===== config.mk =====
export PLATFORM = asap7
export DESIGN_NAME = control_sequencer
export DESIGN_NICKNAME = d
export VERILOG_FILES = /design/src/rtl/control_sequencer_pkg.sv /design/src/rtl/control_sequencer_seq_decoder.sv /design/src/rtl/control_sequencer.sv
export SDC_FILE = /design/constraint.sdc
export NUM_CORES = 1
export LEC_CHECK = 0
export BUFFER_PORTS_ARGS = -buffer_cell BUFx2_ASAP7_75t_R
export CAP_MARGIN = 10
export CORE_MARGIN = 1.5
export CORE_UTILIZATION = 42
export CORNER = TC
export DETAILED_ROUTE_END_ITERATION = 8
export PLACE_DENSITY = 0.84
export SLEW_MARGIN = 10
export SYNTH_ARGS = -nofsm -noshare
export SYNTH_HDL_FRONTEND = slang
export SYNTH_SLANG_ARGS = --single-unit

===== constraint.sdc =====
# times in ps, capacitances in fF
create_clock -name CLK -period 220 [get_ports CLK]
set_clock_uncertainty 15 [all_clocks]
set_input_delay 11 -clock CLK [delete_from_list [all_inputs] [get_ports CLK]]
set_output_delay 11 -clock CLK [all_outputs]
set_load 1 [all_outputs]

===== src/rtl/control_sequencer_pkg.sv =====
// Shared encodings for the hardwired control sequencer: state codes, opcodes,
// register/ALU function codes, mux selects and the control output bundle.
package control_sequencer_pkg;

  localparam logic [2:0] T_INIT = 3'd0;

  typedef enum logic [2:0] {
    ST_INIT = T_INIT,
    ST_F0   = 3'd1,
    ST_F1   = 3'd2,
    ST_EX1  = 3'd3,
    ST_EX2  = 3'd4,
    ST_HALT = 3'd5
  } state_t;

  typedef enum logic [3:0] {
    OP_LDI = 4'h0,
    OP_LDM = 4'h1,
    OP_ST  = 4'h2,
    OP_MOV = 4'h3,
    OP_ADD = 4'h4,
    OP_SUB = 4'h5,
    OP_AND = 4'h6,
    OP_OR  = 4'h7,
    OP_XOR = 4'h8,
    OP_NOT = 4'h9,
    OP_LSL = 4'hA,
    OP_LSR = 4'hB,
    OP_BRA = 4'hC,
    OP_BEQ = 4'hD,
    OP_INC = 4'hE,
    OP_HLT = 4'hF
  } opcode_t;

  // Register function codes, shared by IR, RegFile and ARF.
  localparam logic [1:0] FS_DEC  = 2'd0;
  localparam logic [1:0] FS_INC  = 2'd1;
  localparam logic [1:0] FS_LOAD = 2'd2;
  localparam logic [1:0] FS_CLR  = 2'd3;

  localparam logic [3:0] ALU_PASS_A = 4'b0000;
  localparam logic [3:0] ALU_PASS_B = 4'b0001;
  localparam logic [3:0] ALU_NOT_B  = 4'b0011;
  localparam logic [3:0] ALU_ADD    = 4'b0100;
  localparam logic [3:0] ALU_SUB    = 4'b0110;
  localparam logic [3:0] ALU_AND    = 4'b0111;
  localparam logic [3:0] ALU_OR     = 4'b1000;
  localparam logic [3:0] ALU_XOR    = 4'b1001;
  localparam logic [3:0] ALU_LSL    = 4'b1010;
  localparam logic [3:0] ALU_LSR    = 4'b1011;

  localparam logic [1:0] MUXA_ALU = 2'd0;
  localparam logic [1:0] MUXA_MEM = 2'd1;
  localparam logic [1:0] MUXA_IMM = 2'd2;
  localparam logic [1:0] MUXB_IMM = 2'd2;
  localparam logic       MUXC_RF  = 1'b0;

  localparam logic [1:0] ARF_OUT_PC = 2'd0;
  localparam logic [1:0] ARF_OUT_AR = 2'd2;

  // Active-low ARF write enables; bit3 has no register behind it and stays high.
  localparam logic [3:0] ARF_WR_PC   = 4'b1110;
  localparam logic [3:0] ARF_WR_AR   = 4'b1101;
  localparam logic [3:0] ARF_WR_ALL  = 4'b1000;
  localparam logic [3:0] WR_NONE     = 4'b1111;

  typedef struct packed {
    logic       ir_en;
    logic       ir_nl_h;
    logic [1:0] ir_funsel;
    logic [3:0] rf_regsel;
    logic [1:0] rf_funsel;
    logic [1:0] rf_outasel;
    logic [1:0] rf_outbsel;
    logic [3:0] arf_regsel;
    logic [1:0] arf_funsel;
    logic [1:0] arf_outcsel;
    logic [1:0] arf_outdsel;
    logic [3:0] alu_funsel;
    logic [1:0] mux_a;
    logic [1:0] mux_b;
    logic       mux_c;
    logic       mem_cs;
    logic       mem_wr;
    logic       halted;
  } ctrl_t;

  localparam ctrl_t CTRL_IDLE = '{
    ir_en:       1'b0,
    ir_nl_h:     1'b0,
    ir_funsel:   FS_DEC,
    rf_regsel:   WR_NONE,
    rf_funsel:   FS_DEC,
    rf_outasel:  2'd0,
    rf_outbsel:  2'd0,
    arf_regsel:  WR_NONE,
    arf_funsel:  FS_DEC,
    arf_outcsel: 2'd0,
    arf_outdsel: ARF_OUT_PC,
    alu_funsel:  ALU_PASS_A,
    mux_a:       MUXA_ALU,
    mux_b:       2'd0,
    mux_c:       MUXC_RF,
    mem_cs:      1'b1,
    mem_wr:      1'b0,
    halted:      1'b0
  };

  // Active-low one-cold enable for RegFile register rd (bit0 = R1).
  function automatic logic [3:0] rf_wr_mask(input logic [1:0] rd);
    rf_wr_mask = ~(4'b0001 << rd);
  endfunction

  // Only the ALU-result opcodes (MOV..LSR) update the branch flag.
  function automatic logic latches_z(input opcode_t op);
    latches_z = (op >= OP_MOV) && (op <= OP_LSR);
  endfunction

endpackage


===== src/rtl/control_sequencer_seq_decoder.sv =====
// Combinational decode of (state, instruction, Z flag) into the full
// datapath control bundle.
module seq_decoder
  import control_sequencer_pkg::*;
(
  input  state_t     state_i,
  input  logic [7:0] ir_hi_i,
  input  logic       z_i,
  output ctrl_t      ctrl_o
);

  opcode_t    op;
  logic [1:0] rd;
  logic [1:0] rs;

  assign op = opcode_t'(ir_hi_i[7:4]);
  assign rd = ir_hi_i[3:2];
  assign rs = ir_hi_i[1:0];

  always_comb begin
    // NOTE: the idle default covers every field before any branch, so no
    // path leaves an output unassigned and no latch is inferred.
    ctrl_o = CTRL_IDLE;
    unique case (state_i)
      ST_INIT: begin
        ctrl_o.rf_regsel  = 4'b0000;
        ctrl_o.rf_funsel  = FS_CLR;
        ctrl_o.arf_regsel = ARF_WR_ALL;
        ctrl_o.arf_funsel = FS_CLR;
        ctrl_o.ir_en      = 1'b1;
        ctrl_o.ir_funsel  = FS_CLR;
      end
      ST_F0, ST_F1: begin
        ctrl_o.mem_cs      = 1'b0;
        ctrl_o.arf_outdsel = ARF_OUT_PC;
        ctrl_o.ir_en       = 1'b1;
        ctrl_o.ir_funsel   = FS_LOAD;
        ctrl_o.ir_nl_h     = (state_i == ST_F1);
        ctrl_o.arf_regsel  = ARF_WR_PC;
        ctrl_o.arf_funsel  = FS_INC;
      end
      ST_EX1: begin
        unique case (op)
          OP_LDI: begin
            ctrl_o.mux_a     = MUXA_IMM;
            ctrl_o.rf_regsel = rf_wr_mask(rd);
            ctrl_o.rf_funsel = FS_LOAD;
          end
          OP_LDM, OP_ST: begin
            ctrl_o.mux_b      = MUXB_IMM;
            ctrl_o.arf_regsel = ARF_WR_AR;
            ctrl_o.arf_funsel = FS_LOAD;
          end
          OP_MOV, OP_NOT: begin
            ctrl_o.rf_outbsel = rs;
            ctrl_o.alu_funsel = (op == OP_MOV) ? ALU_PASS_B : ALU_NOT_B;
            ctrl_o.mux_a      = MUXA_ALU;
            ctrl_o.rf_regsel  = rf_wr_mask(rd);
            ctrl_o.rf_funsel  = FS_LOAD;
          end
          OP_ADD, OP_SUB, OP_AND, OP_OR, OP_XOR: begin
            ctrl_o.rf_outasel = rd;
            ctrl_o.rf_outbsel = rs;
            ctrl_o.mux_c      = MUXC_RF;
            unique case (op)
              OP_ADD:  ctrl_o.alu_funsel = ALU_ADD;
              OP_SUB:  ctrl_o.alu_funsel = ALU_SUB;
              OP_AND:  ctrl_o.alu_funsel = ALU_AND;
              OP_OR:   ctrl_o.alu_funsel = ALU_OR;
              default: ctrl_o.alu_funsel = ALU_XOR;
            endcase
            ctrl_o.mux_a     = MUXA_ALU;
            ctrl_o.rf_regsel = rf_wr_mask(rd);
            ctrl_o.rf_funsel = FS_LOAD;
          end
          OP_LSL, OP_LSR: begin
            ctrl_o.rf_outasel = rd;
            ctrl_o.mux_c      = MUXC_RF;
            ctrl_o.alu_funsel = (op == OP_LSL) ? ALU_LSL : ALU_LSR;
            ctrl_o.mux_a      = MUXA_ALU;
            ctrl_o.rf_regsel  = rf_wr_mask(rd);
            ctrl_o.rf_funsel  = FS_LOAD;
          end
          OP_BRA, OP_BEQ: begin
            if (op == OP_BRA || z_i) begin
              ctrl_o.mux_b      = MUXB_IMM;
              ctrl_o.arf_regsel = ARF_WR_PC;
              ctrl_o.arf_funsel = FS_LOAD;
            end
          end
          OP_INC: begin
            ctrl_o.rf_regsel = rf_wr_mask(rd);
            ctrl_o.rf_funsel = FS_INC;
          end
          default: ;
        endcase
      end
      ST_EX2: begin
        // AR was loaded in EX1; the IR still holds the same instruction.
        ctrl_o.mem_cs      = 1'b0;
        ctrl_o.arf_outdsel = ARF_OUT_AR;
        if (op == OP_LDM) begin
          ctrl_o.mux_a     = MUXA_MEM;
          ctrl_o.rf_regsel = rf_wr_mask(rd);
          ctrl_o.rf_funsel = FS_LOAD;
        end else if (op == OP_ST) begin
          ctrl_o.rf_outasel = rd;
          ctrl_o.mux_c      = MUXC_RF;
          ctrl_o.alu_funsel = ALU_PASS_A;
          ctrl_o.mem_wr     = 1'b1;
        end
      end
      ST_HALT: ctrl_o.halted = 1'b1;
      default: ;
    endcase
  end

endmodule


===== src/rtl/control_sequencer.sv =====
// Hardwired control unit: state register and branch flag, with all datapath
// control decoded from the current state and IR.
module control_sequencer
  import control_sequencer_pkg::*;
(
  input  logic        CLK,
  input  logic        RST,
  input  logic [15:0] IRout,
  input  logic        ZeroFlag,
  output logic        IR_En,
  output logic        IR_NL_H,
  output logic [1:0]  IR_FunSel,
  output logic [3:0]  RF_RegSel,
  output logic [1:0]  RF_FunSel,
  output logic [1:0]  RF_OutASel,
  output logic [1:0]  RF_OutBSel,
  output logic [3:0]  ARF_RegSel,
  output logic [1:0]  ARF_FunSel,
  output logic [1:0]  ARF_OutCSel,
  output logic [1:0]  ARF_OutDSel,
  output logic [3:0]  ALU_FunSel,
  output logic [1:0]  MuxASel,
  output logic [1:0]  MuxBSel,
  output logic        MuxCSel,
  output logic        Mem_CS,
  output logic        Mem_WR,
  output logic        Halted
);

  state_t  state_q, state_d;
  logic    z_q, z_d;
  ctrl_t   dec_ctrl;
  ctrl_t   ctrl;
  opcode_t op;
  logic    unused_imm;

  assign op         = opcode_t'(IRout[15:12]);
  assign unused_imm = ^IRout[7:0];

  always_comb begin
    state_d = state_q;
    z_d     = z_q;
    unique case (state_q)
      ST_INIT: state_d = ST_F0;
      ST_F0:   state_d = ST_F1;
      ST_F1:   state_d = ST_EX1;
      ST_EX1: begin
        if (op == OP_LDM || op == OP_ST) state_d = ST_EX2;
        else if (op == OP_HLT)           state_d = ST_HALT;
        else                             state_d = ST_F0;
        if (latches_z(op)) z_d = ZeroFlag;
      end
      ST_EX2:  state_d = ST_F0;
      ST_HALT: state_d = ST_HALT;
      default: state_d = ST_INIT;
    endcase
  end

  always_ff @(posedge CLK or posedge RST) begin
    // NOTE: state registers use non-blocking assignments so every flop
    // samples the pre-edge values regardless of statement order.
    if (RST) begin
      state_q <= ST_INIT;
      z_q     <= 1'b0;
    end else begin
      state_q <= state_d;
      z_q     <= z_d;
    end
  end

  seq_decoder u_dec (
    .state_i (state_q),
    .ir_hi_i (IRout[15:8]),
    .z_i     (z_q),
    .ctrl_o  (dec_ctrl)
  );

  // Forcing idle while RST is high kills any in-flight write the moment reset
  // rises, not at the next clock edge.
  assign ctrl = RST ? CTRL_IDLE : dec_ctrl;

  assign IR_En       = ctrl.ir_en;
  assign IR_NL_H     = ctrl.ir_nl_h;
  assign IR_FunSel   = ctrl.ir_funsel;
  assign RF_RegSel   = ctrl.rf_regsel;
  assign RF_FunSel   = ctrl.rf_funsel;
  assign RF_OutASel  = ctrl.rf_outasel;
  assign RF_OutBSel  = ctrl.rf_outbsel;
  assign ARF_RegSel  = ctrl.arf_regsel;
  assign ARF_FunSel  = ctrl.arf_funsel;
  assign ARF_OutCSel = ctrl.arf_outcsel;
  assign ARF_OutDSel = ctrl.arf_outdsel;
  assign ALU_FunSel  = ctrl.alu_funsel;
  assign MuxASel     = ctrl.mux_a;
  assign MuxBSel     = ctrl.mux_b;
  assign MuxCSel     = ctrl.mux_c;
  assign Mem_CS      = ctrl.mem_cs;
  assign Mem_WR      = ctrl.mem_wr;
  assign Halted      = ctrl.halted;

endmodule


===== asap7_excerpts/config.mk =====
# Excerpt of asap7/config.mk
# The design's config.mk overrides what is set with ?=.
export DONT_USE_CELLS          = *x1p*_ASAP7* *xp*_ASAP7*
export DONT_USE_CELLS          += SDF* ICG*
export MIN_ROUTING_LAYER       ?= M2
export MIN_CLK_ROUTING_LAYER   ?= M4
export MAX_ROUTING_LAYER       ?= M7

===== asap7_excerpts/tech.lef =====
# Excerpt of asap7/lef/asap7_tech_1x_201209.lef
LAYER M2
  TYPE ROUTING ;
  DIRECTION HORIZONTAL ;
  WIDTH 0.018 ;
  PITCH 0.045 0.036 ;
END M2
LAYER M3
  TYPE ROUTING ;
  DIRECTION VERTICAL ;
  PITCH 0.036 ;
  WIDTH 0.018 ;
END M3
LAYER M4
  TYPE ROUTING ;
  DIRECTION HORIZONTAL ;
  PITCH 0.048 ;
  WIDTH 0.024 ;
END M4
LAYER M5
  TYPE ROUTING ;
  DIRECTION VERTICAL ;
  PITCH 0.048 ;
  WIDTH 0.024 ;
END M5
LAYER M6
  TYPE ROUTING ;
  DIRECTION HORIZONTAL ;
  PITCH 0.064 ;
  WIDTH 0.032 ;
END M6
LAYER M7
  TYPE ROUTING ;
  DIRECTION VERTICAL ;
  PITCH 0.064 ;
  WIDTH 0.032 ;
  TYPE ROUTING ;
  DIRECTION VERTICAL ;
END M7
# Excerpt of asap7/lef/asap7sc7p5t_28_R_1x_220121a.lef
SITE asap7sc7p5t
  CLASS CORE ;
  SIZE 0.054 BY 0.270 ;
END asap7sc7p5t

===== asap7_excerpts/setRC.tcl =====
# Excerpt of asap7/setRC.tcl
# kohm/um and fF/um, for estimates until the routed wires are extracted.
set_layer_rc -layer M2 -resistance 4.62311E-02 -capacitance 1.84542E-01
set_layer_rc -layer M3 -resistance 3.63251E-02 -capacitance 1.53955E-01
set_layer_rc -layer M4 -resistance 2.03083E-02 -capacitance 1.89434E-01
set_layer_rc -layer M5 -resistance 1.93005E-02 -capacitance 1.71593E-01
set_layer_rc -layer M6 -resistance 1.18619E-02 -capacitance 1.76146E-01
set_layer_rc -layer M7 -resistance 1.25311E-02 -capacitance 1.47030E-01
set_wire_rc -signal -resistance 3.23151E-02 -capacitance 1.73323E-01
set_wire_rc -clock -resistance 5.13971E-02 -capacitance 1.44549E-01

===== asap7_excerpts/cells.lib =====
/* Excerpt of the cell library that the flow read, with its values unchanged. Cells: for some kinds
   of gate, the type with the most instances after synthesis of run 1. Some cells of the worst setup
   path after layout of run 1 are included. Some of that path's arcs have their delay table, with
   only the index points near the path's slews and loads. Of an arc's conditions, only those that
   set its delay on the path are kept. The other tables are samples, cut to their first index
   points. Units and nominal conditions, the same in each file, are given once. Everything else is
   left out. */
/* asap7/lib/NLDM/asap7sc7p5t_INVBUF_RVT_TT_nldm_220122.lib.gz */
library (asap7sc7p5t_INVBUF_RVT_TT_nldm_211120) {
  delay_model : table_lookup;
  capacitive_load_unit (1,ff);
  leakage_power_unit : "1pW";
  time_unit : "1ps";
  voltage_unit : "1V";
  input_threshold_pct_fall : 50;
  input_threshold_pct_rise : 50;
  nom_temperature : 25;
  nom_voltage : 0.7;
  output_threshold_pct_fall : 50;
  output_threshold_pct_rise : 50;
  slew_lower_threshold_pct_fall : 10;
  slew_lower_threshold_pct_rise : 10;
  slew_upper_threshold_pct_fall : 90;
  slew_upper_threshold_pct_rise : 90;
  operating_conditions (PVT_0P7V_25C) {
    process : 1;
    temperature : 25;
    voltage : 0.7;
  }
  lu_table_template (delay_template_7x7_x1) {
    variable_1 : input_net_transition;
    variable_2 : total_output_net_capacitance;
  }
  cell (BUFx3_ASAP7_75t_R) {
    area : 0.08748;
    pin (Y) {
      direction : output;
      function : "A";
      timing () {
        related_pin : "A";
        timing_sense : positive_unate;
        timing_type : combinational;
        cell_fall (delay_template_7x7_x1) {
          index_1 ("5, 10, 20, 40, 80");
          index_2 ("1.44, 2.88, 5.76");
          values ( \
            "16.6395, 18.8667, 22.6254", \
            "18.3329, 20.5664, 24.3236", \
            "22.0225, 24.2364, 27.9728", \
            "28.2286, 30.5576, 34.4179", \
            "36.802, 39.3076, 43.3931" \
          );
        }
      }
    }
    pin (A) {
      direction : input;
      capacitance : 0.62959;
    }
  }
  cell (INVx1_ASAP7_75t_R) {
    area : 0.04374;
    leakage_power () {
      value : 51.1588;
    }
    pin (Y) {
      direction : output;
      function : "!A";
    }
    pin (A) {
      direction : input;
      capacitance : 0.619928;
    }
  }
}
/* asap7/lib/NLDM/asap7sc7p5t_OA_RVT_TT_nldm_211120.lib.gz */
library (asap7sc7p5t_OA_RVT_TT_nldm_211120) {
  lu_table_template (delay_template_7x7_x1) {
    variable_1 : input_net_transition;
    variable_2 : total_output_net_capacitance;
  }
  power_lut_template (power_template_7x7_x1) {
    variable_1 : input_transition_time;
    variable_2 : total_output_net_capacitance;
  }
  cell (OA21x2_ASAP7_75t_R) {
    area : 0.10206;
    leakage_power () {
      value : 177.822;
    }
    pin (Y) {
      direction : output;
      function : "(A1 * B) + (A2 * B)";
      timing () {
        related_pin : "B";
        timing_sense : positive_unate;
        timing_type : combinational;
        when : "(A1 * !A2)";
        cell_fall (delay_template_7x7_x1) {
          index_1 ("10, 20");
          index_2 ("1.44, 2.88");
          values ( \
            "18.7101, 21.695", \
            "22.3075, 25.2924" \
          );
        }
      }
      internal_power () {
        related_pin : "B";
        when : "(!A1 * A2)";
        rise_power (power_template_7x7_x1) {
          index_1 ("5, 10");
          index_2 ("1.44, 2.88, 5.76");
          values ( \
            "0.171632, 0.179926, 0.188341", \
            "0.167973, 0.176017, 0.184647" \
          );
        }
      }
    }
    pin (A1) {
      direction : input;
      capacitance : 0.554684;
    }
    pin (A2) {
      direction : input;
      capacitance : 0.584891;
    }
    pin (B) {
      direction : input;
      capacitance : 0.572654;
    }
  }
}
/* asap7/lib/NLDM/asap7sc7p5t_SEQ_RVT_TT_nldm_220123.lib */
library (asap7sc7p5t_SEQ_RVT_TT_nldm_220123) {
  lu_table_template (delay_template_7x7) {
    variable_1 : input_net_transition;
    variable_2 : total_output_net_capacitance;
  }
  cell (DFFASRHQNx1_ASAP7_75t_R) {
    area : 0.37908;
    pin (QN) {
      direction : output;
      function : "IQN";
      timing () {
        related_pin : "CLK";
        timing_sense : non_unate;
        timing_type : rising_edge;
        cell_fall (delay_template_7x7) {
          index_1 ("5, 10, 20");
          index_2 ("1.44, 2.88");
          values ( \
            "58.133, 67.2161", \
            "59.8579, 68.9454", \
            "63.2169, 72.3062" \
          );
        }
      }
    }
    pin (CLK) {
      direction : input;
      capacitance : 0.462899;
    }
    pin (D) {
      direction : input;
      capacitance : 0.561679;
    }
    pin (RESETN) {
      direction : input;
      capacitance : 0.73979;
    }
    pin (SETN) {
      direction : input;
      capacitance : 1.07945;
    }
    ff (IQN,IQNN) {
      clear : "!SETN";
      clocked_on : "CLK";
      next_state : "!D";
      preset : "!RESETN";
    }
  }
}
/* asap7/lib/NLDM/asap7sc7p5t_SIMPLE_RVT_TT_nldm_211120.lib.gz */
library (asap7sc7p5t_SIMPLE_RVT_TT_nldm_211120) {
  lu_table_template (delay_template_7x7_x1) {
    variable_1 : input_net_transition;
    variable_2 : total_output_net_capacitance;
  }
  power_lut_template (power_template_7x7_x1) {
    variable_1 : input_transition_time;
    variable_2 : total_output_net_capacitance;
  }
  cell (AND2x2_ASAP7_75t_R) {
    area : 0.08748;
    leakage_power () {
      value : 149.786;
    }
    pin (Y) {
      direction : output;
      function : "(A * B)";
      internal_power () {
        related_pin : "B";
        rise_power (power_template_7x7_x1) {
          index_1 ("5, 10");
          index_2 ("1.44, 2.88");
          values ( \
            "0.175097, 0.183024", \
            "0.171715, 0.179555" \
          );
        }
      }
    }
    pin (A) {
      direction : input;
      capacitance : 0.483326;
    }
    pin (B) {
      direction : input;
      capacitance : 0.526322;
    }
  }
  cell (AND3x4_ASAP7_75t_R) {
    area : 0.20412;
    pin (Y) {
      direction : output;
      function : "(A * B * C)";
      timing () {
        related_pin : "C";
        timing_sense : positive_unate;
        timing_type : combinational;
        cell_fall (delay_template_7x7_x1) {
          index_1 ("10, 20");
          index_2 ("2.88, 5.76");
          values ( \
            "29.1623, 32.6769", \
            "32.6941, 36.2217" \
          );
        }
      }
    }
    pin (A) {
      direction : input;
      capacitance : 0.994911;
    }
    pin (B) {
      direction : input;
      capacitance : 0.952843;
    }
    pin (C) {
      direction : input;
      capacitance : 0.984791;
    }
  }
  cell (OR4x1_ASAP7_75t_R) {
    area : 0.10206;
    pin (Y) {
      direction : output;
      function : "(A) + (B) + (C) + (D)";
      timing () {
        related_pin : "C";
        timing_sense : positive_unate;
        timing_type : combinational;
        cell_fall (delay_template_7x7_x1) {
          index_1 ("5, 10");
          index_2 ("0.72, 1.44");
          values ( \
            "35.9731, 40.037", \
            "37.0221, 41.0928" \
          );
        }
      }
    }
    pin (A) {
      direction : input;
      capacitance : 0.596175;
    }
    pin (B) {
      direction : input;
      capacitance : 0.551855;
    }
    pin (C) {
      direction : input;
      capacitance : 0.547777;
    }
    pin (D) {
      direction : input;
      capacitance : 0.567232;
    }
  }
}

======== Word level (Yosys, flattened, before mapping) ========
Index checks and enable logic that the tools add are counted.
word-level totals
  logic and storage cells ................. 79
  output and inout port bits .............. 36
  flip-flop bits (word level) ............. 4
cells by class
  $lt $le $gt $ge ......................... 2
  bitwise operators ....................... 1
  equal/unequal tests ..................... 20
  reductions and logical operators ........ 18
  muxes and demuxes ....................... 35
  shifts and indexed selects .............. 1
operators by type and width
  operator                                                                              count
  36-bit two-way mux                                                                    1
  6-bit one-hot mux with 3 select lines                                                 2
  4-bit == test (second input constant)                                                 8
  6-bit one-hot mux with 2 select lines                                                 2
  2-bit two-way mux                                                                     10
  4-bit by 3-bit == test with 1-bit output (second input constant)                      4
  4-bit one-hot mux with 4 select lines                                                 1
  3-bit one-hot mux with 5 select lines                                                 1
  7-bit OR reduction                                                                    2
  2-bit one-hot mux with 2 select lines                                                 3
  4-bit one-hot mux with 3 select lines                                                 1
  2-bit OR reduction                                                                    6
  10-bit OR reduction                                                                   1
  1-bit two-way mux                                                                     9
  3-bit two-way mux                                                                     3
  4-bit by 2-bit == test with 1-bit output (second input constant)                      2
  4-bit one-hot mux with 2 select lines                                                 1
  3-bit by 2-bit == test with 1-bit output (second input constant)                      2
  3-bit == test (second input constant)                                                 2
  6-bit two-way mux                                                                     1
  3-bit OR reduction                                                                    2
  5-bit OR reduction                                                                    1
  4-bit by 1-bit == test with 1-bit output (second input constant)                      1
  4-bit by 2-bit greater-or-equal comparator with 1-bit output (second input constant)  1
  9 further kinds                                                                       10

======== Depth between registers and ports, before layout ========
Gate-level depths: netlist of run 1.
  depth in word-level cells ............... 6
  depth in mapped cells ................... 6
  depth with buffers taken out ............ 4

======== Modules after synthesis ========
Synthesis of run 1 repeated with hierarchy kept, for this count alone.
second synthesis, totals
  cells, all modules ...................... 158
  area, all modules ....................... 15.819 µm²
modules (own cells, without submodules)
  module             times used  sequential area each (µm²)  area each (µm²)  cells each
  seq_decoder        1           0.000                       8.369            88
  control_sequencer  1           1.516                       7.450            70

======== Worst setup path before layout of run 1 ========
Ideal clock, no wire load.
  kind .................................... reg2out
  start point ............................. register state_q[1]
  end point ............................... output port RF_RegSel[3]
  setup slack ............................. -12.5 ps
  path buffers ............................ 1
  stages on the path, launching flop included .. 6
  required time ........................... 194.0 ps
  arrival time ............................ 206.5 ps
  path through ............................ DFFASRHQNx1 NOR2x2 AND3x2 BUFx6f NOR2x2 OR4x1
on the way
  longest elaborated chain between the ends .. 3
  elaborated cells between the ends (all ways) .. 5
  those cells by class .................... eq/ne: 2; mux: 2; reduce/logical: 1
ends and longest elaborated chain
  element                                      line                                 source
  start: declaration                           control_sequencer.sv:30              state_t state_q, state_d;
  start signal: assignment                     control_sequencer.sv:66              state_q <= state_d;
  3-bit == test, or another cell as far along  control_sequencer_seq_decoder.sv:24  unique case (state_i)
  6-bit one-hot mux with 3 select lines (*)    control_sequencer_seq_decoder.sv:24
  36-bit two-way mux (*)                       control_sequencer.sv:80              assign ctrl = RST ? CTRL_IDLE : dec_ctrl;
  end: declaration                             control_sequencer.sv:13              output logic [3:0] RF_RegSel,
Mark *: on every way between the ends. The rest lies on a longest branch, timed or not.

======== Worst setup path after layout of run 1 ========
Ends and elaborated chain as after synthesis.

======== Use of the excerpt's cells after synthesis of run 1 ========
instances and area
  cell type                      count  area of all instances (µm²)
  AND2x2                         14     1.225
  INVx1                          14     0.612
  OA21x2                         12     1.225
  OR4x1                          5      0.510
  DFFASRHQNx1                    4      1.516
  BUFx3                          1      0.087
  types not in the excerpt (24)  77     7.567
  total                          127    12.743

======== Cell delays on the worst setup path of the routed design of run 1 ========
With extracted wires. A load is pins plus wire; the timer also models wire resistance, so a delay can differ from the table's value at that load.
start of the path
  kind .................................... reg2out
  clock arrival at the launching flip-flop .. 34.4 ps
arc by arc
  cell type    arc      edges       input wire delay (ps)  input transition (ps)  load (fF)  cell delay (ps)
  DFFASRHQNx1  CLK->QN  rise->fall  0.0                    9.1                    2.63       67.0
  BUFx3        A->Y     fall->fall  0.1                    36.8                   4.55       31.6
  AND3x4       C->Y     fall->fall  0.4                    16.3                   4.60       33.1
  OA21x2       B->Y     fall->fall  1.1                    16.2                   0.68       19.4
  OR4x1        C->Y     fall->fall  0.1                    9.0                    0.99       38.3
  BUFx3        A->Y     fall->fall  0.1                    15.9                   1.23       20.1
at the end point
  arrival time ............................ 245.8 ps
  required time ........................... 194.0 ps
  setup slack ............................. -51.8 ps

==> metrics.md, run 1 <==
| Metric | Value |
|---|---|
| Status | `complete, but fails checks` |
| Failing checks | `setup timing` |
| R2R Path End | `state_q[1]$_DFF_PP0_` |
| Routed wire length | `377 um` |
| Tmin final | `272 ps` |
| Net Sw Frac | `39.4%` |
| Post-placement cell count | `215` |
| Distinct cell type count after synthesis | `30` |
| Crit Path Category | `reg -> out` |
| Share of cells above drive strength 1 | `63.0%` |
| Final std cells w/o fill | `227` |
| Commonest non-fill, non-tap cell in the layout | `BUFx3` |
| Starting Density | `45.5%` |
| Internal Power | `0.232 mW` |
| Die Y | `8.51 um` |
| Worst Setup End Kind | `output port` |
| Worst reg2reg path startpoint | `state_q[1]$_DFF_PP0_` |
| First-pass GRT wire length | `571 um` |
| Complex-gate fraction of the synthesized area | `28.5%` |
| PwrDens | `19500 nW/um^2` |
| Synthesized-area fraction occupied by and/or/nand/nor cells | `41.6%` |
| Net Switching | `0.151 mW` |
| Nets | `210` |
| Antenna cell count | `0` |
| Clock Power Share | `5.8%` |
| Avg Cell Area, Syn | `0.100 um^2` |
| R2R setup slack | `6 ps` |
| WL per Instance | `1.66 um` |
| Layout area overhead | `54.1%` |
| Largest net degree at the start of global routing | `10` |
| Final period utilization | `124%` |
| Hold depth | `4` |
| Unrepaired setup endpoints after global routing | `yes` |
| Synth Instances | `127` |
| Max FO, Critical Path | `6` |
| Post-synth design cell area | `12.7 um^2` |
| Worst-margin pin slew | `57.6 ps` |
| GP Congestion | `0.497` |
| Combinational family with the most area after synthesis | `simple AND/OR/NAND/NOR gates` |
| Vias per cell | `5.94` |
| Endpoints failing hold | `0` |
| Worst Setup Slack, final | `-51.8 ps` |
| Final setup fails | `30` |
| CP required | `194 ps` |
| Leakage | `20.8 nW` |
| TritonCTS buffer count | `3` |
| Clk Latency, worst-skew pair | `35 ps` |
| Adder-cell share of the synthesized area | `0%` |
| Vias in the first global route | `1280` |
| Site Rows | `19` |
| Hpwl dp | `297 um` |
| I/O Pins | `55` |
| Total power | `0.383 mW` |
| Most frequent cells in the layout | `BUFx3 (42), BUFx2 (20), AND2x2 (12), OA21x2 (12), INVx1 (11)` |
| Hold Path Sink | `z_q$_DFFE_PP0P_` |
| Die extent in x | `8.51 um` |
| # port buffers | `40` |
| DR vias | `1348` |
| # fillers | `144` |
| HP Start | `ZeroFlag` |
| Sequential power share | `11.2%` |
| Post-synthesis xor/xnor area fraction | `1.26%` |
| Multi-input logic area | `9.72 um^2` |
| Worst Path Arrival | `246 ps` |
| Register area | `1.52 um^2` |
| Seq/Total Area, Yosys | `11.9%` |
| Number of clock sinks | `4` |
| Die ar. | `72.4 um^2` |
| Clk slew on worst S/H paths | `9 ps` |
| Grt ovf | `0` |
| Max VDD drop | `11.4 mV` |
| Hold Crit Class | `in -> reg` |
| Post-DRT Antenna Nets | `0` |
| CTS tree | `done` |
| Max Clock Freq | `3.68 GHz` |
| Longest Clk Path Bufs | `2` |
| DRC | `0` |
| Total track usage | `6.25%` |
| Reg2Reg Depth | `5` |
| Max Cap Viol | `0` |
| Root Driver | `BUFx2` |
| Logic pwr share | `83.0%` |
| H-tree depth | `1` |
| Slew HR | `82.0%` |
| Worst Setup Start Kind | `flip-flop` |
| Pre-antenna DRT Iters | `2` |
| Drt first-iter violations | `18` |
| Max-slew violation count | `0` |
| #FFs+latches synth | `4` |
| Core area | `28.0 um^2` |
| Synth warnings | `1` |
-- layer usage --
layer / routed length (um) / vias to the layer above / track usage, %
M5: 27 / 0 / 2.92
M7: 0 / - / 0
M6: 0 / 0 / 0
M2: 121 / 671 / 11.4
M3: 191 / 109 / 14.1
M1: - / 536 / -
M4: 37 / 32 / 1.58
-- through the flow --
stage          TNS [ps]  worst slack [ps]  utilization, %  area, um^2  hold WS [ps]
2_1_floorplan     -75.3             -10.8               -        13.3         -16.4
3_3_place_gp       -162             -16.2            62.6        17.5          24.0
3_5_place_dp       -214             -18.9            62.6        17.5          25.2
4_1_cts           -1052             -50.1            69.5        19.4          7.00
5_1_grt           -1295             -59.2            70.2        19.6          6.80
6_report          -1109             -51.8            70.2        19.6          6.51
-- sequential cells by signal, summed over array words and instances (netlist names) --
signal,flops
z_q,1
state_q,3
-- critical path: stages (launching register included) --
cell and delay (ps):
DFFASRHQNx1 67, BUFx3 32, AND3x4 33, OA21x2 19
OR4x1 38, BUFx3 20
-- how the worst max path moves through the flow --
stage	from	endpoint	depth (start not counted)
5_1_grt	state_q[0]$_DFF_PP0_	MuxASel[0]	7
3_3_place_gp	state_q[1]$_DFF_PP0_	ARF_FunSel[1]	6
6_report	state_q[1]$_DFF_PP0_	RF_RegSel[3]	5
2_1_floorplan	state_q[1]$_DFF_PP0_	RF_RegSel[0]	5
3_5_place_dp	state_q[0]$_DFF_PP0_	RF_OutASel[1]	5
4_1_cts	state_q[0]$_DFF_PP0_	ARF_FunSel[1]	5
-- cells by family (layout without fill, tap and decap cells) --
family	Yosys count	count (layout)
xor+xnor	1	1
simple gates	57	57
buf+inv	30	84
flops	4	4
other cells	2	10
compound gates	33	33
-- cell usage after synthesis --
library cell  number  area [um^2]
AND2x2            14         1.22
INVx1             14        0.612
OA21x2            12         1.22
AND3x1            11        0.962
BUFx2             10        0.729
AO21x1             9        0.787
NAND2x1            8        0.700
OR2x2              6        0.525
OR4x1              5        0.510
DFFASRHQNx1        4         1.52
NOR2x1             4        0.350
BUFx6f             3        0.437
OA211x2            3        0.350
OAI21x1            3        0.350
AND3x2             2        0.204
AND4x1             2        0.204
AO22x1             2        0.262
NOR2x2             2        0.292
OR3x1              2        0.175
AO32x1             1        0.117
AOI211x1           1        0.175
BUFx3              1       0.0875
BUFx4f             1        0.117
INVx2              1       0.0583
NOR3x1             1        0.160
OA31x2             1        0.219
OAI22x1            1        0.146
TIEHIx1            1       0.0437
TIELOx1            1       0.0437
XOR2x2             1        0.160
-- power groups by stage --
stage	combinational, mW	clock (mW)	sequential [mW]
after floorplan	0.164	0	0.0451
after global placement	0.243	0	0.0430
after detailed placement	0.246	0	0.0433
after CTS	0.315	0.0224	0.0429
after global routing	0.331	0.0237	0.0435
final	0.318	0.0221	0.0429
-- timing repair --
action	CTS	global route
endpoints found under the hold margin	5	0
setup endpoints to repair	26	30
gates resized for setup	41	2
cloned	0	0
pin swaps	9	4
hold buffers	2	0
setup buffers	6	1
-- area by class of cell --
type                            instances  share of cell area, %
Sequential cell                         4                   7.72
Multi-Input combinational cell         91                   49.5
Tap cell                               38                   5.64
Clock buffer                            3                   1.11
Tie cell                               10                   2.23
Timing Repair Buffer                   66                   30.1
Inverter                               15                   3.71
No activity file was read; power rests on OpenSTA's default activity.
==> run 2, diff against run 1 <==
--- a/config.mk
+++ b/config.mk
@@ -11,6 +11,7 @@
 export CORE_UTILIZATION = 42
 export CORNER = TC
 export DETAILED_ROUTE_END_ITERATION = 8
+export HOLD_SLACK_MARGIN = 12.0
 export PLACE_DENSITY = 0.84
 export SLEW_MARGIN = 10
 export SYNTH_ARGS = -nofsm -noshare
==> run 2 against run 1 <==
  * The flow still finishes with violations (setup timing)
  * Die area unchanged
  * Wire length shrank 1.9%
  * Global-route usage increased by 0.081 points
  * Critical path depth stayed put
  * First-iteration DRC count decreased by 22%
  * Sequential cell count unchanged
  * Cell area rose by 0.59%
  * Hold slack improved by 16 ps
  * Maximum frequency rose by 0.14%
  * Sequential power about the same
  * Register-to-register slack hardly changed
  * Non-clock buffer count grew 2
  * Largest power group unchanged
==> metrics.md, run 2 (synthesis results as in run 1) <==
| Metric | Value |
|---|---|
| Post-DRT Antenna Nets | `0` |
| Number of clock sinks | `4` |
| Max reg flops | `3` |
| Largest net degree at the start of global routing | `10` |
| Hold Crit Class | `in -> reg` |
| First-pass GRT wire length | `579 um` |
| Antenna cell count | `0` |
| Max VDD drop | `11.8 mV` |
| Most frequent cells in the layout | `BUFx3 (41), BUFx2 (23), AND2x2 (12), OA21x2 (12), INVx1 (12)` |
| Status | `complete, but fails checks` |
| H-tree depth | `1` |
| Nets | `212` |
| Endpoints failing hold | `0` |
| Unrepaired setup endpoints after global routing | `yes` |
| Max FO, Critical Path | `6` |
| Post-placement cell count | `215` |
| TritonCTS buffer count | `3` |
| CP required | `194 ps` |
| Final std cells w/o fill | `229` |
| Max Clock Freq | `3.68 GHz` |
| Crit Path Category | `reg -> out` |
| Multi-input logic area | `9.72 um^2` |
| # fillers | `145` |
| Total power | `0.383 mW` |
| Core area | `28.0 um^2` |
| Hold slack | `22.1 ps` |
| Hpwl dp | `297 um` |
| # port buffers | `40` |
| Clk slew on worst S/H paths | `9 ps` |
| DRC | `0` |
| Drt first-iter violations | `14` |
| Root Driver | `BUFx2` |
| GP Congestion | `0.497` |
| Failing checks | `setup timing` |
| Net Sw Frac | `39.2%` |
| Vias in the first global route | `1311` |
| Max-slew violation count | `0` |
| Commonest non-fill, non-tap cell in the layout | `BUFx3` |
| Final period utilization | `123%` |
| I/O Pins | `55` |
| Register area | `1.52 um^2` |
| Starting Density | `45.5%` |
| Clk Latency, worst-skew pair | `35 ps` |
| PwrDens | `19400 nW/um^2` |
| Top reg by flops | `state_q` |
| WL per Instance | `1.62 um` |
| Net Switching | `0.150 mW` |
| Leading registers by flop count | `state_q (3), z_q (1)` |
| Slew HR | `81.9%` |
| R2R setup slack | `7 ps` |
| Worst-margin pin slew | `58.0 ps` |
| Worst Setup End Kind | `output port` |
| Max Cap Viol | `0` |
| Grt ovf | `0` |
| Die extent in x | `8.51 um` |
| Leakage | `20.7 nW` |
| Routed wire length | `370 um` |
| Die ar. | `72.4 um^2` |
| Layout area overhead | `55.0%` |
| Internal Power | `0.233 mW` |
| Pre-antenna DRT Iters | `2` |
| DR vias | `1387` |
| Site Rows | `19` |
| Clock Power Share | `5.8%` |
| Worst Setup Start Kind | `flip-flop` |
| Final setup fails | `30` |
| Worst Path Arrival | `245 ps` |
| Longest Clk Path Bufs | `2` |
| Total track usage | `6.33%` |
| Vias per cell | `6.06` |
| CTS tree | `done` |
| Die Y | `8.51 um` |
| Sequential power share | `11.2%` |
| Logic pwr share | `83.0%` |
| Share of cells above drive strength 1 | `62.8%` |
| Final core utilization | `70.6%` |
| Tmin final | `271 ps` |
| Worst Setup Slack, final | `-51.4 ps` |
-- run 2: repair_timing --
item | CTS | global route
setup buffers | 6 | 0
hold buffers | 5 | 0
setup endpoints to repair | 26 | 30
endpoints found under the hold margin | 5 | 0
resized for setup | 41 | 1
pin swaps | 9 | 3
-- run 2: metrics by stage --
| step | cell area, um^2 | setup slack (ps) | TNS, ps |
|---|---|---|---|
| finish | 19.8 | -51.4 | -1081 |
| global route | 19.8 | -56.9 | -1277 |
| CTS | 19.7 | -50.1 | -1052 |
| detailed placement | 17.5 | -18.9 | -214 |
| global placement | 17.5 | -16.2 | -162 |
| floorplan | 13.3 | -10.8 | -75.3 |
-- run 2: cell type report --
cell class,instances,area share (%)
Multi-Input combinational cell,91,49.2
Inverter,15,3.62
Tap cell,38,5.61
Timing Repair Buffer,68,30.6
Sequential cell,4,7.68
Clock buffer,3,1.11
Tie cell,10,2.21
-- run 2: path summary, 6_finish.rpt --
path                                        endpoint  depth (start not counted)                  from
worst max-delay path                    RF_RegSel[3]                          5  state_q[1]$_DFF_PP0_
max in group asynchronous       state_q[0]$_DFF_PP0_                          5                   RST
min in group asynchronous       state_q[2]$_DFF_PP0_                          5                   RST
worst min register to register       z_q$_DFFE_PP0P_                          2       z_q$_DFFE_PP0P_
worst max register to register  state_q[1]$_DFF_PP0_                          5  state_q[0]$_DFF_PP0_
worst min-delay path            state_q[2]$_DFF_PP0_                          4             IRout[12]
-- run 2: critical path, stage by stage, from the launching register on --
cell,delay (ps)
DFFASRHQNx1,67
BUFx3,32
AND3x4,33
OA21x2,19
OR4x1,38
BUFx3,20
-- run 2: layer usage --
| layer | GRT usage (%) | wire [um] |
|---|---|---|
| M2 | 11.4 | 119 |
| M3 | 14.2 | 187 |
| M4 | 1.76 | 32 |
| M5 | 3.16 | 30 |
| M6 | 0 | 0 |
| M7 | 0 | 0 |
-- run 2: power groups by stage --
stage	sequential [mW]	clock [mW]	combinational, mW
after floorplan	0.0451	0	0.164
after global placement	0.0430	0	0.243
after detailed placement	0.0433	0	0.246
after CTS	0.0429	0.0224	0.315
after global routing	0.0435	0.0237	0.332
final	0.0429	0.0221	0.318
==> run 3, diff against run 2 <==
--- a/config.mk
+++ b/config.mk
@@ -13,6 +13,7 @@
 export DETAILED_ROUTE_END_ITERATION = 8
 export HOLD_SLACK_MARGIN = 12.0
 export PLACE_DENSITY = 0.84
+export RECOVER_POWER = 100
 export SLEW_MARGIN = 10
 export SYNTH_ARGS = -nofsm -noshare
 export SYNTH_HDL_FRONTEND = slang
==> run 3 against run 2 <==
  * The flow still finishes with violations (setup timing)
  * Via count down 0.50%
  * Maximum frequency about the same
  * Sequential power about the same
  * Wire length is 0.81% higher
  * Register-to-register slack about the same
  * Global-route usage is the same
  * Setup slack hardly changed
  * Sequential share of layout area hardly changed
  * Die area is the same
  * Hold slack got worse by 0.42 ps
==> metrics.md, run 3 (synthesis results as in run 1) <==
| Metric | Value |
|---|---|
| Status | `complete, but fails checks` |
| Failing checks | `setup timing` |
| Tmin final | `271 ps` |
| GP Congestion | `0.497` |
| Wl on M2 | `118 um` |
| Drt first-iter violations | `22` |
| CP max stage delay | `67 ps` |
| Vias in the first global route | `1311` |
| Sequential power share | `11.2%` |
| # port buffers | `40` |
| Root Driver | `BUFx2` |
| Vias per cell | `6.03` |
| Worst Setup End Kind | `output port` |
| DRC | `0` |
| Commonest non-fill, non-tap cell in the layout | `BUFx3` |
| Antenna cell count | `0` |
| Max reg flops | `3` |
| Die Y | `8.51 um` |
| Number of clock sinks | `4` |
| Worst-margin pin slew | `58.2 ps` |
| TritonCTS buffer count | `3` |
| Placement Setup Slack | `-18.9 ps` |
| Top reg by flops | `state_q` |
| Die extent in x | `8.51 um` |
| Max-slew violation count | `0` |
| Layout area overhead | `54.8%` |
| CP required | `194 ps` |
| Most frequent cells in the layout | `BUFx3 (40), BUFx2 (24), INVx1 (13)` |
| Unrepaired setup endpoints after global routing | `yes` |
| Worst Setup Slack, final | `-51.4 ps` |
| DR vias | `1380` |
| WL M3 | `186 um` |
| CTS tree | `done` |
| Routed wire length | `373 um` |
| Worst Path Arrival | `245 ps` |
| Leading registers by flop count | `state_q (3), z_q (1)` |
| WL per Instance | `1.63 um` |
| Nets | `212` |
| Site Rows | `19` |
| Final setup fails | `30` |
| Final period utilization | `123%` |
| Starting Density | `45.5%` |
| Internal Power | `0.232 mW` |
| Max VDD drop | `11.8 mV` |
| PwrDens | `19400 nW/um^2` |
| Hpwl dp | `297 um` |
| Total track usage | `6.33%` |
| Setup crit start | `state_q[1]$_DFF_PP0_` |
| Worst Setup Start Kind | `flip-flop` |
| I/O Pins | `55` |
| Cell with the largest stage delay on the worst path | `DFFASRHQNx1` |
| Max Clock Freq | `3.68 GHz` |
| Slew HR | `81.8%` |
| # fillers | `147` |
| Max Cap Viol | `0` |
| Worst reg2reg path startpoint | `state_q[0]$_DFF_PP0_` |
| Post-DRT Antenna Nets | `0` |
| Max FO, Critical Path | `6` |
| Pre-antenna DRT Iters | `2` |
| TNS Setup | `-1085 ps` |
| HP Start | `IRout[12]` |
| Share of cells above drive strength 1 | `62.3%` |
| Hold Crit Class | `in -> reg` |
| M4 WL | `37 um` |
| Critical path, cell by cell | `BUFx3 -> AND3x4 -> OA21x2 -> OR4x1 -> BUFx3` |
| Grt ovf | `0` |
| Leakage | `20.6 nW` |
| First-pass GRT wire length | `579 um` |
| Clk Latency, worst-skew pair | `35 ps` |
| Die ar. | `72.4 um^2` |
| Core area | `28.0 um^2` |
| H-tree depth | `1` |
| Total power | `0.382 mW` |
| Net Sw Frac | `39.2%` |
| Logic pwr share | `83.0%` |
| Crit Path Category | `reg -> out` |
| Clock Power Share | `5.8%` |
| Clk slew on worst S/H paths | `9 ps` |
| Longest Clk Path Bufs | `2` |
| Most common cell on crit path | `BUFx3` |
| Net Switching | `0.150 mW` |
| Largest net degree at the start of global routing | `10` |
| Endpoints failing hold | `0` |
==> run 3: cell type report <==
type	instances	area, um^2	area share [%]
clock buffers	3	0.219	1.11
inverters	15	0.700	3.55
multi-input cells	91	9.72	49.3
flip-flops and latches	4	1.52	7.69
well taps	38	1.11	5.62
tie cells	10	0.437	2.22
repair buffers	68	6.02	30.5
==> run 3: critical path: cells and delay by family (launching register included) <==
family	cells	cell delay [ps]
DFF	1	67
buffers and inverters	2	52
AOI/OAI and AO/OA	1	19
and+or+nand+nor	2	71
==> run 3: metal layers <==
metal	share of wire [%]	GRT usage, %	vias to the layer above
M1	-	-	540
M2	32	11.4	708
M3	50	14.2	100
M4	9.9	1.76	32
M5	8.0	3.16	0
M6	0	0	0
M7	0	0	-
==> run 3: worst paths after layout <==
check                                        to  slack [ps]  depth (start not counted)
setup / recovery                   RF_RegSel[3]         -51                          5
setup reg to reg           state_q[1]$_DFF_PP0_           7                          5
hold reg to reg                 z_q$_DFFE_PP0P_          57                          2
max in group asynchronous  state_q[0]$_DFF_PP0_         126                          5
hold / removal             state_q[2]$_DFF_PP0_          22                          4
min in group asynchronous  state_q[2]$_DFF_PP0_          38                          5
==> run 3: metrics by stage <==
step | instances | hold slack [ps] | area [um^2] | utilization, %
floorplan | 135 | -16.4 | 13.3 | -
global placement | 215 | 24.0 | 17.5 | 62.6
detailed placement | 215 | 25.2 | 17.5 | 62.6
CTS | 229 | 21.0 | 19.7 | 70.2
global route | 229 | 22.2 | 19.7 | 70.5
finish | 229 | 21.6 | 19.7 | 70.5
==> run 3: power by group through the flow <==
stage	logic [mW]	clock network [mW]	registers, mW
2_1_floorplan	0.164	0	0.0451
3_3_place_gp	0.243	0	0.0430
3_5_place_dp	0.246	0	0.0433
4_1_cts	0.315	0.0224	0.0429
5_1_grt	0.331	0.0237	0.0435
6_report	0.318	0.0221	0.0429
==> run 3: repair_timing <==
action                                  CTS  global route
pin swaps                                 9             3
setup buffers                             6             0
endpoints found under the setup margin   26            30
hold buffers                              5             0
resized for setup                        41             1
endpoints found under the hold margin     5             0
